## src/rtl/i2s_pkg.sv

```systemverilog
// Shared types and elaboration helpers for the i2s_tx_stream transmitter.
// Optional build macro used by the top: I2S_TX_REPEAT_EN.
package i2s_pkg;

    typedef enum logic {
        I2S_MODE_PHILIPS = 1'b0,
        I2S_MODE_LJ      = 1'b1
    } i2s_mode_e;

    // Width of a counter that must hold values 0..n-1 (never narrower than 1 bit).
    function automatic int cnt_w(input int n);
        return (n > 1) ? $clog2(n) : 1;
    endfunction

    function automatic bit params_ok(input int data_w, input int slot_w, input int sclk_div);
        return (data_w >= 1) && (data_w <= slot_w) && (sclk_div >= 2) && ((sclk_div % 2) == 0);
    endfunction

endpackage

```

## src/rtl/i2s_tx_stream_clkgen.sv

```systemverilog
// Bit-clock / word-select generator: divides clk_i2s down to SCLK and counts
// bit positions within a stereo frame, emitting fall and frame-load strobes.
module i2s_clkgen
    import i2s_pkg::*;
#(
    parameter int SLOT_W   = 32,
    parameter int SCLK_DIV = 4
) (
    input  logic clk_i2s,
    input  logic reset,
    output logic tx_sclk,
    output logic tx_lrclk,
    output logic fall_tick,
    output logic load_tick
);

    localparam int DW = cnt_w(SCLK_DIV);
    localparam int BW = cnt_w(2 * SLOT_W);
    localparam logic [DW-1:0] DIV_MAX     = DW'(SCLK_DIV - 1);
    localparam logic [DW-1:0] DIV_RISE_M1 = DW'(SCLK_DIV / 2 - 1);
    localparam logic [BW-1:0] BIT_MAX     = BW'(2 * SLOT_W - 1);
    localparam logic [BW-1:0] SLOT_START  = BW'(SLOT_W);

    logic [DW-1:0] div_q, div_d;
    logic [BW-1:0] bit_q, bit_d;
    logic          sclk_q, sclk_d;
    logic          lrclk_q, lrclk_d;

    // Strobes are asserted in the cycle before the edge they describe.
    assign fall_tick = (div_q == DIV_MAX);
    assign load_tick = fall_tick && (bit_q == BIT_MAX);

    always_comb begin
        div_d   = (div_q == DIV_MAX) ? '0 : div_q + 1'b1;
        bit_d   = bit_q;
        sclk_d  = sclk_q;
        lrclk_d = lrclk_q;
        if (fall_tick) begin
            bit_d   = (bit_q == BIT_MAX) ? '0 : bit_q + 1'b1;
            sclk_d  = 1'b0;
            lrclk_d = (bit_d >= SLOT_START);
        end else if (div_q == DIV_RISE_M1) begin
            sclk_d = 1'b1;
        end
    end

    always_ff @(posedge clk_i2s or posedge reset) begin
        if (reset) begin
            div_q   <= DIV_MAX;
            bit_q   <= BIT_MAX;
            sclk_q  <= 1'b1;
            lrclk_q <= 1'b1;
        end else begin
            div_q   <= div_d;
            bit_q   <= bit_d;
            sclk_q  <= sclk_d;
            lrclk_q <= lrclk_d;
        end
    end

    assign tx_sclk  = sclk_q;
    assign tx_lrclk = lrclk_q;

endmodule

```

## src/rtl/i2s_tx_stream.sv

```systemverilog
// Stereo I2S / left-justified transmitter fed by a valid/ready stream through a
// one-entry holding register. Define I2S_TX_REPEAT_EN to repeat the last pair on underrun.
module i2s_tx_stream
    import i2s_pkg::*;
#(
    parameter int        DATA_W   = 24,
    parameter int        SLOT_W   = 32,
    parameter int        SCLK_DIV = 4,
    parameter i2s_mode_e MODE     = I2S_MODE_PHILIPS
) (
    input  logic              clk_i2s,
    input  logic              reset,
    input  logic              tx_valid,
    output logic              tx_ready,
    input  logic [DATA_W-1:0] tx_data_l,
    input  logic [DATA_W-1:0] tx_data_r,
    output logic              tx_mclk,
    output logic              tx_sclk,
    output logic              tx_lrclk,
    output logic              tx_sd,
    output logic              tx_underrun
`ifdef I2S_TX_REPEAT_EN
    ,
    output logic [7:0]        tx_underrun_cnt
`endif
);

    localparam int FW = 2 * SLOT_W;

    if (!params_ok(DATA_W, SLOT_W, SCLK_DIV)) begin : g_param_err
        $error("i2s_tx_stream: illegal DATA_W/SLOT_W/SCLK_DIV combination");
    end

    logic fall_tick, load_tick;

    i2s_clkgen #(
        .SLOT_W   (SLOT_W),
        .SCLK_DIV (SCLK_DIV)
    ) u_clkgen (
        .clk_i2s   (clk_i2s),
        .reset     (reset),
        .tx_sclk   (tx_sclk),
        .tx_lrclk  (tx_lrclk),
        .fall_tick (fall_tick),
        .load_tick (load_tick)
    );

    logic              hold_full_q, hold_full_d;
    logic [DATA_W-1:0] hold_l_q, hold_l_d;
    logic [DATA_W-1:0] hold_r_q, hold_r_d;
    logic [FW-1:0]     shift_q, shift_d;
    logic              dly_q, dly_d;
    logic              sd_q, sd_d;
    logic              underrun_q, underrun_d;
    logic [SLOT_W-1:0] slot_l, slot_r;
    logic [FW-1:0]     load_frame;
    logic [FW-1:0]     underrun_frame;
    logic              accept;

`ifdef I2S_TX_REPEAT_EN
    logic [FW-1:0] last_q, last_d;
    logic [7:0]    ur_cnt_q, ur_cnt_d;
`endif

    // The hold register may be refilled in the same cycle it drains into the shifter.
    assign tx_ready = ~hold_full_q | load_tick;
    assign accept   = tx_valid & tx_ready;

    always_comb begin
        slot_l = '0;
        slot_r = '0;
        slot_l[SLOT_W-1 -: DATA_W] = hold_l_q;
        slot_r[SLOT_W-1 -: DATA_W] = hold_r_q;
        load_frame = {slot_l, slot_r};
    end

`ifdef I2S_TX_REPEAT_EN
    assign underrun_frame = last_q;
`else
    assign underrun_frame = '0;
`endif

    always_comb begin
        hold_full_d = hold_full_q;
        hold_l_d    = hold_l_q;
        hold_r_d    = hold_r_q;
        shift_d     = shift_q;
        dly_d       = dly_q;
        sd_d        = sd_q;
        underrun_d  = 1'b0;
`ifdef I2S_TX_REPEAT_EN
        last_d   = last_q;
        ur_cnt_d = ur_cnt_q;
`endif

        if (accept) begin
            hold_full_d = 1'b1;
            hold_l_d    = tx_data_l;
            hold_r_d    = tx_data_r;
        end else if (load_tick) begin
            hold_full_d = 1'b0;
        end

        if (load_tick) begin
            if (hold_full_q) begin
                shift_d = load_frame;
`ifdef I2S_TX_REPEAT_EN
                last_d = load_frame;
`endif
            end else begin
                shift_d    = underrun_frame;
                underrun_d = 1'b1;
`ifdef I2S_TX_REPEAT_EN
                if (ur_cnt_q != 8'hFF) ur_cnt_d = ur_cnt_q + 8'd1;
`endif
            end
        end else if (fall_tick) begin
            shift_d = shift_q << 1;
        end

        // Philips framing delays the data by one SCLK through dly_q.
        if (fall_tick) begin
            dly_d = shift_d[FW-1];
            sd_d  = (MODE == I2S_MODE_LJ) ? shift_d[FW-1] : dly_q;
        end
    end

    always_ff @(posedge clk_i2s or posedge reset) begin
        if (reset) begin
            hold_full_q <= 1'b0;
            hold_l_q    <= '0;
            hold_r_q    <= '0;
            shift_q     <= '0;
            dly_q       <= 1'b0;
            sd_q        <= 1'b0;
            underrun_q  <= 1'b0;
        end else begin
            hold_full_q <= hold_full_d;
            hold_l_q    <= hold_l_d;
            hold_r_q    <= hold_r_d;
            shift_q     <= shift_d;
            dly_q       <= dly_d;
            sd_q        <= sd_d;
            underrun_q  <= underrun_d;
        end
    end

`ifdef I2S_TX_REPEAT_EN
    always_ff @(posedge clk_i2s or posedge reset) begin
        if (reset) begin
            last_q   <= '0;
            ur_cnt_q <= '0;
        end else begin
            last_q   <= last_d;
            ur_cnt_q <= ur_cnt_d;
        end
    end

    assign tx_underrun_cnt = ur_cnt_q;
`endif

    assign tx_mclk     = clk_i2s;
    assign tx_sd       = sd_q;
    assign tx_underrun = underrun_q;

endmodule

```

## config.mk

```make
export PLATFORM = asap7
export DESIGN_NAME = i2s_tx_stream
export DESIGN_NICKNAME = d
export VERILOG_FILES = /design/src/rtl/i2s_pkg.sv /design/src/rtl/i2s_tx_stream_clkgen.sv /design/src/rtl/i2s_tx_stream.sv
export SDC_FILE = /design/constraint.sdc
export NUM_CORES = 1
export LEC_CHECK = 0
export ABC_AREA = 1
export BUFFER_PORTS_ARGS = -buffer_cell BUFx2_ASAP7_75t_R
export CAP_MARGIN = 20
export CORE_MARGIN = 1
export CORE_UTILIZATION = 66
export CORNER = TC
export DETAILED_ROUTE_END_ITERATION = 10
export GPL_ROUTABILITY_DRIVEN = 0
export GPL_TIMING_DRIVEN = 0
export PLACE_DENSITY = 0.95
export SETUP_SLACK_MARGIN = 5.0
export SYNTH_ARGS = -nofsm -noshare
export SYNTH_HDL_FRONTEND = slang
export SYNTH_SLANG_ARGS = --single-unit
```

## constraint.sdc

```tcl
# times in ps, capacitances in fF
create_clock -name clk_i2s -period 1460 [get_ports clk_i2s]
set_clock_uncertainty 5 [all_clocks]
set_input_delay 146 -clock clk_i2s [delete_from_list [all_inputs] [get_ports clk_i2s]]
set_output_delay 146 -clock clk_i2s [all_outputs]
set_load 1 [all_outputs]
```

Word level (Yosys, flattened, before mapping)
Cells that the tools add are included.

operators by class
  $add $sub $neg = 2
  $lt $le $gt $ge = 1
  equality and inequality tests = 3
  multiplexer cells = 11
  bitwise operators = 3
  reductions and logical operators = 4

operators with widths
  operator                                                  number
  two-way mux 64 bit                                        3
  adder 6 x 1 -> 6 bit, second input constant               1
  == test 6 bit, second input constant                      1
  greater-or-equal comparator 6 bit, second input constant  1
  two-way mux 1 bit                                         6
  two-way mux 6 bit                                         1
  nonzero test 2 bit                                        3
  adder 2 x 1 -> 2 bit, second input constant               1
  == test 2 x 1 -> 1 bit, second input constant             1
  == test 2 bit, second input constant                      1
  two-way mux 2 bit                                         1
  bitwise AND 1 bit                                         1
  logical AND 1 bit                                         1
  inverter 1 bit                                            1
  OR 1 bit                                                  1

word-level totals
  bits in registers = 126
  bits of input ports = 51
  output and inout port bits = 6
  logic and storage cells = 36

Longest topological paths before layout
Gate-level depths: netlist (run 1).

  depth in word-level cells = 5
  gate-level depth with buffers = 9
  depth with buffers taken out = 6

Cells and area by module
Synthesis (run 1) repeated with hierarchy kept, for this count alone.

unflattened totals
  cell total of the unflattened synthesis = 506
  area total of the unflattened synthesis = 83.922 um^2

modules (own cells, without submodules)
  module         times used  cells an instance  area an instance (um^2)  sequential area each (um^2)
  i2s_tx_stream  1           471                77.916                   40.562
  i2s_clkgen     1           35                 6.007                    3.412

==> flow_summary.yaml, run 1 <==
setup_path:
  endpoint_kind: "output port"
  arrival_ps: 816
  path_cells: "BUFx4 -> BUFx4 -> BUFx2 -> BUFx2"
  cp-start-kind: "clock port"
  rr_worst_depth: 9
  timing.rr.start: "u_clkgen.div_q[0]$_DFF_PP1_"
  slowest_stage: "BUFx4"
  critical_path_class: "clk -> out"
  crit_cells: 4
  cp_top_family: "buffers and inverters"
  critPathLaunch: "clk_i2s"
  crit_buf_inv: 4
  critical_path_required_ps: 1309
  worst_path_largest_cell_delay_ps: 25
  path_max_fanout: 2
logic_synthesis:
  avgSynthCellArea_um2: 0.1462
  synth.distinct_cells: 26
  synth_area_um2: 101.9
  synth-seq-area-share_pct: 46.14
  ys_ff_latch: 124
  synth_warnings: 1
  synthCells: 697
global_route:
  grt_start_max_net_pins: 64
  grt_overflow: 0
  grtUsageTotal_pct: 11.51
  grt_pass1_vias: 6400
  grt_pass1_wl_mm: 3.046
final_layout:
  multi_input_area_um2: 46.71
  final_common_cell: "NAND2x1"
  area_growth_pct: 18.66
  seqCellArea_um2: 47.01
  antenna_cells: 0
  most-common-layout-cells: "NAND2x1 (141), DFFASRHQNx1 (124), TIEHIx1 (124), BUFx2 (88), INVx1 (72)"
  drive_above_1_share_pct: 19.52
  fill_cells: 593
  final_net_count: 950
timing:
  maxSlewViolCount: 0
  hold_viol: 0
  max_slew.worst_pin.slew_ps: 104.6
  rsz0062_at_grt: "no"
  slew_headroom_pct: 67.31
  tns_ps: 0
  hold_slack_ps: 39.09
  fin_ws_ps: 493.4
  setup_viol: 0
route:
  viasPerCell: 6.680
  ant_nets: 0
  drt_iter0_markers: 158
  via_count: 6693
  wl_mm: 1.853
  firstDrtPassIters: 4
  wl_per_cell_um: 1.849
  drc: 0
placement:
  port_buffers: 55
  hpwl_mm: 1.279
  dp_slack_ps: 546.0
floorplan:
  initial_core_util_pct: 67.80
  fp.dieW_um: 14.42
  die_area_um2: 208.0
  die_h_um: 14.42
  core_area_um2: 150.2
  rows: 45
  io_pins: 57
clock_tree:
  insertion_delay_ps: 108
  path_clk_slew_ps: 13
  hold_buffers: 0
  cts_resized: 0
  cts_tree: "done"
  cts_setup_buffers: 0
pwr:
  ir_drop_uv: 688.8
  p_leak_uw: 0.09324
  p_per_area_nw_per_um2: 1564
run:
  timing.max_cap.violations: 0
outcome:
  status: "complete, no violations"
min_path:
  hold_class: "in -> async"
-- logic make-up after synthesis --
kind of cell | after synthesis | share of synthesized area (%)
AND/OR/NAND/NOR | 273 | 27.55
AO/OA/AOI/OAI | 164 | 17.52
buffers and inverters | 130 | 7.958
flip-flops | 124 | 46.14
XOR/XNOR | 5 | 0.7872
other | 1 | 0.04294
-- where the power goes --
group          internal (uW)  leakage, uW  switching [uW]  total, uW
registers               55.2       0.0176               0       55.2
logic                   2.87       0.0668            7.93       10.9
clock network           82.8      0.00882            40.1        123
total                    141       0.0932            48.1        189
-- worst paths after layout --
path | end | slack (ps)
max reg2reg | hold_r_q[6]$_DFFE_PP0P_ | 1162
min in group clk_i2s | hold_r_q[5]$_DFFE_PP0P_ | 58
min | shift_q[48]$_DFFE_PP0P_ | 39
max in group asynchronous | u_clkgen.tx_lrclk$_DFFE_PP1P_ | 1318
min reg2reg | shift_q[1]$_DFFE_PP0P_ | 59
max | tx_mclk | 493
-- worst reg2reg max path: stages (launching register included) --
cell and delay (ps):
DFFASRHQNx1 86, NOR2x2 26, NAND2x2 28, OAI21x1 17
BUFx6f 24, INVx3 14, BUFx12f 22, BUFx6f 28
OAI21x1 15, NAND2x1 15
-- synth_stat cells --
cell type    number  area [um^2]
AOI21x1          44        5.132
NAND2x1         141        12.33
INVx1            73        3.193
BUFx12f           1       0.2624
AO22x1           14        1.837
NOR2x1           55        4.811
BUFx6f            4       0.5832
XOR2x2            5       0.8019
BUFx4f            3       0.3499
BUFx2            32        2.333
BUFx3            13        1.137
OAI21x1          54        6.299
AND2x2           16        1.400
DFFASRHQNx1     124        47.01
INVx2             3       0.1750
OR2x2             1      0.08748
NOR3x1            2       0.3208
OR3x1             1      0.08748
NAND3x1          52        8.340
OR4x1             1       0.1021
TIEHIx1           1      0.04374
NAND2x2           1       0.1458
INVx3             1      0.07290
OA21x2            2       0.2041
NOR2x2            3       0.4374
AO21x1           50        4.374
-- registers in the layout (all words and copies together) (netlist names) --
signal,flops
shift_q,63
hold_l_q,24
hold_r_q,24
u_clkgen.bit_q,5
u_clkgen.div_q,2
dly_q,1
hold_full_q,1
tx_sd,1
tx_underrun,1
u_clkgen.tx_lrclk,1
u_clkgen.tx_sclk,1
-- metrics by stage --
step	total power [uW]	instances	utilization (%)	cell area, um^2
final	189.1	1002	80.46	120.9
after global routing	193.3	1002	80.46	120.9
after CTS	189.3	1002	80.46	120.9
after detailed placement	69.04	967	76.41	114.8
after global placement	68.06	965	75.80	113.9
after floorplan	63.82	820	-	107.3
-- metal layers --
layer | GRT usage [%] | part of all wire (%) | up-vias | wire [um]
M1 | - | - | 2486 | -
M3 | 24.27 | 54 | 449 | 1004
M6 | 0.7380 | 0.22 | 0 | 4
M4 | 2.747 | 11 | 66 | 199
M2 | 24.30 | 31 | 3690 | 576
M5 | 4.560 | 3.7 | 2 | 68
M7 | 0 | 0 | - | 0
-- final cells by class --
class,instances,share of cell area [%]
plain buffers,53,3.860
clock buffers,34,4.969
clock inverters,2,0.1206
inverters,77,2.883
multi-input cells,442,38.64
flip-flops and latches,124,38.89
well taps,90,2.171
tie cells,124,4.487
repair buffers,56,3.980
Note: power is estimated with default switching activity, not from simulation.
==> run 2, diff against run 1 <==
CORE_UTILIZATION = 61   (was 66)
PLACE_DENSITY = 0.9   (was 0.95)
clock period = 910 ps   (was 1460 ps; I/O delays follow)
==> run 2 against run 1 <==
Die area rose by 7.0%. Flip-flop and latch count did not move. Non-clock buffer count rose by 1. Cell count rose by 0.20%. Combinational power rose by 59%. Critical path depth did not move. Clock-buffer cell count fell by 1. Routed wire length fell by 11%. Utilization fell by 6.7 points. Final area fell by 0.56%. Sequential power rose by 61%. Power rose by 49%. Largest cell class unchanged.
==> flow_summary.yaml, run 2 (same netlist as run 1, synthesis figures left out) <==
route:
  viasPerCell: 6.323
  wl_mm: 1.649
  firstDrtPassIters: 4
  drc: 0
  ant_nets: 0
  wl_m4_um: 159
  via_count: 6348
  wl_per_cell_um: 1.642
  wl_m3_um: 862
  drt-m2-wl_um: 565
  drt_iter0_markers: 115
setup_path:
  arrival_ps: 539
  path_max_fanout: 2
  r2r_setup_slack_ps: 615
  critical_path_required_ps: 814
  endpoint_kind: "output port"
  timing.rr.start: "u_clkgen.div_q[0]$_DFF_PP1_"
  critical_path_class: "clk -> out"
  worstReg2RegEnd: "hold_r_q[9]$_DFFE_PP0P_"
  cp-start-kind: "clock port"
  rr_worst_depth: 9
clock_tree:
  path_clk_slew_ps: 14
  cts_setup_buffers: 0
  insertion_delay_ps: 106
  cts_tree: "done"
final_layout:
  most-common-layout-cells: "NAND2x1 (141), DFFASRHQNx1 (124), TIEHIx1 (124), BUFx2 (94), INVx1 (72)"
  final_net_count: 951
  area_growth_pct: 18.01
  antenna_cells: 0
  largest_register_ffs: 63
  fill_cells: 793
  stdcell_area_um2: 120.2
  stdcell_count: 1004
  regMostFlops: "shift_q"
  utilization_pct: 73.71
  drive_above_1_share_pct: 19.34
  final_common_cell: "NAND2x1"
  reg_top3: "shift_q (63), hold_l_q (24), hold_r_q (24)"
floorplan:
  die_area_um2: 222.7
  rows: 47
  io_pins: 57
  die_h_um: 14.92
  core_area_um2: 163.1
  initial_core_util_pct: 62.46
  fp.dieW_um: 14.92
timing:
  max_slew.worst_pin.slew_ps: 116.4
  rsz0062_at_grt: "no"
  setup_viol: 0
  hold_viol: 0
  slew_headroom_pct: 63.63
  tns_ps: 0
  maxSlewViolCount: 0
outcome:
  status: "complete, no violations"
global_route:
  grt_pass1_vias: 6110
  grtUsageTotal_pct: 9.696
  grt_start_max_net_pins: 46
  grt_overflow: 0
  grt_pass1_wl_mm: 2.806
placement:
  port_buffers: 55
  hpwl_mm: 1.217
  dpl.cell_count: 971
  placed_area_um2: 114.9
pwr:
  p_leak_uw: 0.09199
  p_per_area_nw_per_um2: 2339
  ir_drop_uv: 1014
min_path:
  hold_class: "in -> reg"
  hold_start: "tx_data_r[22]"
  hold_depth: 3
  holdPathEnd: "hold_r_q[22]$_DFFE_PP0P_"
run:
  timing.max_cap.violations: 0
-- run 2: layout make-up --
class,count,area [um^2],area share (%)
Tie cell,124,5.424,4.512
Tap cell,94,2.741,2.280
Timing Repair Buffer,57,4.884,4.063
Buffer,53,4.666,3.881
Sequential cell,124,47.01,39.10
Clock buffer,33,5.293,4.403
Inverter,77,3.485,2.899
Multi-Input combinational cell,442,46.71,38.86
-- run 2: power breakdown --
part           internal, uW  total [uW]  switching [uW]  leakage, uW
registers              88.7        88.7               0       0.0176
clock network           115         175            60.7      0.00750
logic                  4.66        17.3            12.5       0.0668
total                   208         281            73.2       0.0920
-- run 2: metal layers --
layer | vias up | share of wire, % | track usage [%]
M1 | 2485 | - | -
M2 | 3461 | 34 | 21.46
M3 | 338 | 52 | 19.91
M4 | 62 | 9.6 | 2.755
M5 | 2 | 3.5 | 3.415
M6 | 0 | 0.12 | 0
M7 | - | 0 | 0
-- run 2: worst max-delay path: stages --
cell and delay, ps:
BUFx4 22, BUFx4 25, BUFx2 18, BUFx2 18
-- run 2: through the flow --
step | total power [uW] | setup WS [ps] | hold WS, ps
after floorplan | 102.4 | 328.1 | 54.84
after detailed placement | 110.8 | 326.0 | 58.52
after global routing | 289.1 | 273.2 | 0.3793
final | 281.2 | 275.1 | 4.203
after global placement | 109.3 | 197.9 | 57.29
after CTS | 282.2 | 274.5 | 1.758
-- run 2: worst max-delay path by stage --
stage | start | to | slack (ps) | cells past startpoint
after floorplan | reset | u_clkgen.bit_q[0]$_DFFE_PP1P_ | 328 | 1
after global placement | reset | u_clkgen.tx_lrclk$_DFFE_PP1P_ | 198 | 2
after detailed placement | clk_i2s | tx_mclk | 326 | 2
after CTS | clk_i2s | tx_mclk | 274 | 4
after global routing | clk_i2s | tx_mclk | 273 | 4
final | clk_i2s | tx_mclk | 275 | 4
-- run 2: timing repair --
item | CTS | global route
gates resized for setup | 0 | 0
hold buffers | 1 | 0
endpoints found under the hold margin | 1 | 0
==> run 3, diff against run 2 <==
CORE_UTILIZATION = 55   (was 61)
PLACE_DENSITY = 0.87   (was 0.9)
clock period = 526 ps   (was 910 ps; I/O delays follow)
==> run 3 against run 2 <==
Flip-flop and latch count unchanged. Critical path depth increased by 2. Cell count increased by 15%. Non-clock buffer count up 144. Die area grew 9.4%. Power rose by 75%. Critical path type is now reg -> out. Clock-buffer cell count decreased by 3. Utilization down 2.4 points. Global-route usage increased by 0.74 points. Routed wire length is 19% higher. Setup slack worse by 160 ps.
==> flow_summary.yaml, run 3 (same netlist as run 1, synthesis figures left out) <==
timing:
  hold_slack_ps: 4.330
  finalCritPeriodShare_pct: 77.49
  rsz0062_at_grt: "no"
  max_freq_ghz: 2.454
  setup_viol: 0
  tns_ps: 0
  slew_headroom_pct: 68.90
  maxSlewViolCount: 0
  hold_viol: 0
  finalCriticalPeriod_ps: 407.6
  max_slew.worst_pin.slew_ps: 99.52
final_layout:
  regMostFlops: "shift_q"
  largest_register_ffs: 63
  area_growth_pct: 28.12
  utilization_pct: 71.33
  final_net_count: 1095
  final_common_cell: "BUFx2"
  antenna_cells: 0
  reg_top3: "shift_q (63), hold_l_q (24), hold_r_q (24)"
  drive_above_1_share_pct: 30.23
  most-common-layout-cells: "BUFx2 (236), NAND2x1 (141), DFFASRHQNx1 (124), TIEHIx1 (124), INVx1 (72)"
  stdcell_count: 1152
  fill_cells: 807
clock_tree:
  cts_resized: 0
  cts_tree: "done"
  path_clk_slew_ps: 13
  insertion_delay_ps: 107
pwr:
  ir_drop_uv: 1670
  p_leak_uw: 0.1042
  p_per_area_nw_per_um2: 3776
route:
  wl_mm: 1.968
  via_count: 7213
  drt-m2-wl_um: 663
  drt_iter0_markers: 111
  ant_nets: 0
  firstDrtPassIters: 4
  drc: 0
  wl_m3_mm: 1.072
  wl_m4_um: 166
  viasPerCell: 6.261
  wl_per_cell_um: 1.708
floorplan:
  die_area_um2: 243.6
  io_pins: 57
  core_area_um2: 183.0
  fp.dieW_um: 15.61
  initial_core_util_pct: 55.67
  rows: 50
  die_h_um: 15.61
setup_path:
  path_cells: "NOR2x2 -> NAND2x2 -> OAI21x1 -> BUFx6f -> BUFx3 -> BUFx2"
  worstReg2RegEnd: "hold_r_q[23]$_DFFE_PP0P_"
  endpoint_kind: "output port"
  crit_buf_inv: 3
  path_max_fanout: 10
  r2r_setup_slack_ps: 222
  arrival_ps: 350
  cp-start-kind: "flip-flop"
  slowest_stage: "DFFASRHQNx1"
  rr_worst_depth: 8
  critical_path_required_ps: 468
  timing.rr.start: "u_clkgen.div_q[0]$_DFF_PP1_"
  cp_top_family: "buffers and inverters"
  worst_path_largest_cell_delay_ps: 85
  critical_path_class: "reg -> out"
global_route:
  grtUsageTotal_pct: 10.43
  grt_pass1_wl_mm: 3.266
  grt_pass1_vias: 6965
  grt_start_max_net_pins: 45
  grt_overflow: 0
placement:
  port_buffers: 55
  dpl.cell_count: 977
  hpwl_mm: 1.236
run:
  timing.max_cap.violations: 0
min_path:
  holdPathEnd: "hold_l_q[20]$_DFFE_PP0P_"
  hold_class: "in -> reg"
  hold_depth: 5
  hold_start: "tx_data_l[20]"
outcome:
  status: "complete, no violations"
[run 3: per-layer routing]
metal  share of wire [%]  up-vias  track usage [%]
M1                     -     2771                -
M2                    34     3974            21.71
M3                    54      404            22.52
M4                   8.4       64            3.107
M5                   3.3        0            3.582
M6                     0        0                0
M7                     0        -                0
[run 3: worst max path at each step]
stage / from / endpoint / slack [ps] / cells past startpoint
2_1_floorplan: clk_i2s / tx_mclk / 190 / 1
3_3_place_gp: reset / u_clkgen.div_q[1]$_DFF_PP1_ / 145 / 2
3_5_place_dp: clk_i2s / tx_mclk / 172 / 2
4_1_cts: clk_i2s / tx_mclk / 117 / 4
5_1_grt: u_clkgen.div_q[0]$_DFF_PP1_ / tx_ready / 105 / 6
6_report: u_clkgen.div_q[0]$_DFF_PP1_ / tx_ready / 118 / 6
[run 3: final cells by class]
cell class / instances / area [um^2] / share of cell area [%]
Buffer: 53 / 4.666 / 3.575
Clock buffer: 30 / 4.972 / 3.809
Multi-Input combinational cell: 442 / 46.71 / 35.79
Clock inverter: 1 / 0.07290 / 0.05585
Inverter: 77 / 3.485 / 2.670
Tie cell: 124 / 5.424 / 4.156
Timing Repair Buffer: 201 / 15.27 / 11.70
Tap cell: 100 / 2.916 / 2.234
Sequential cell: 124 / 47.01 / 36.01
[run 3: metrics by stage]
stage	area [um^2]	total power [uW]	worst slack [ps]
global route	130.5	506.1	104.6
global placement	114.2	189.1	144.7
floorplan	107.3	177.0	189.5
finish	130.5	492.9	118.4
detailed placement	115.0	191.3	172.4
CTS	130.2	491.4	117.4
[run 3: power by group]
group	internal (uW)	switching [uW]	total, uW
Combinational	17.5	25.6	43.3
Clock	189	107	296
Sequential	153	0	153
[run 3: worst min-delay path: cells and delay by family]
family        cells  cell delay [ps]
buf+inv           3               51
simple gates      2               24
[run 3: timing repair]
action,CTS,global route
hold buffers,140,5
setup buffers,0,0
hold endpoints to repair,89,5
setup endpoints to repair,0,0
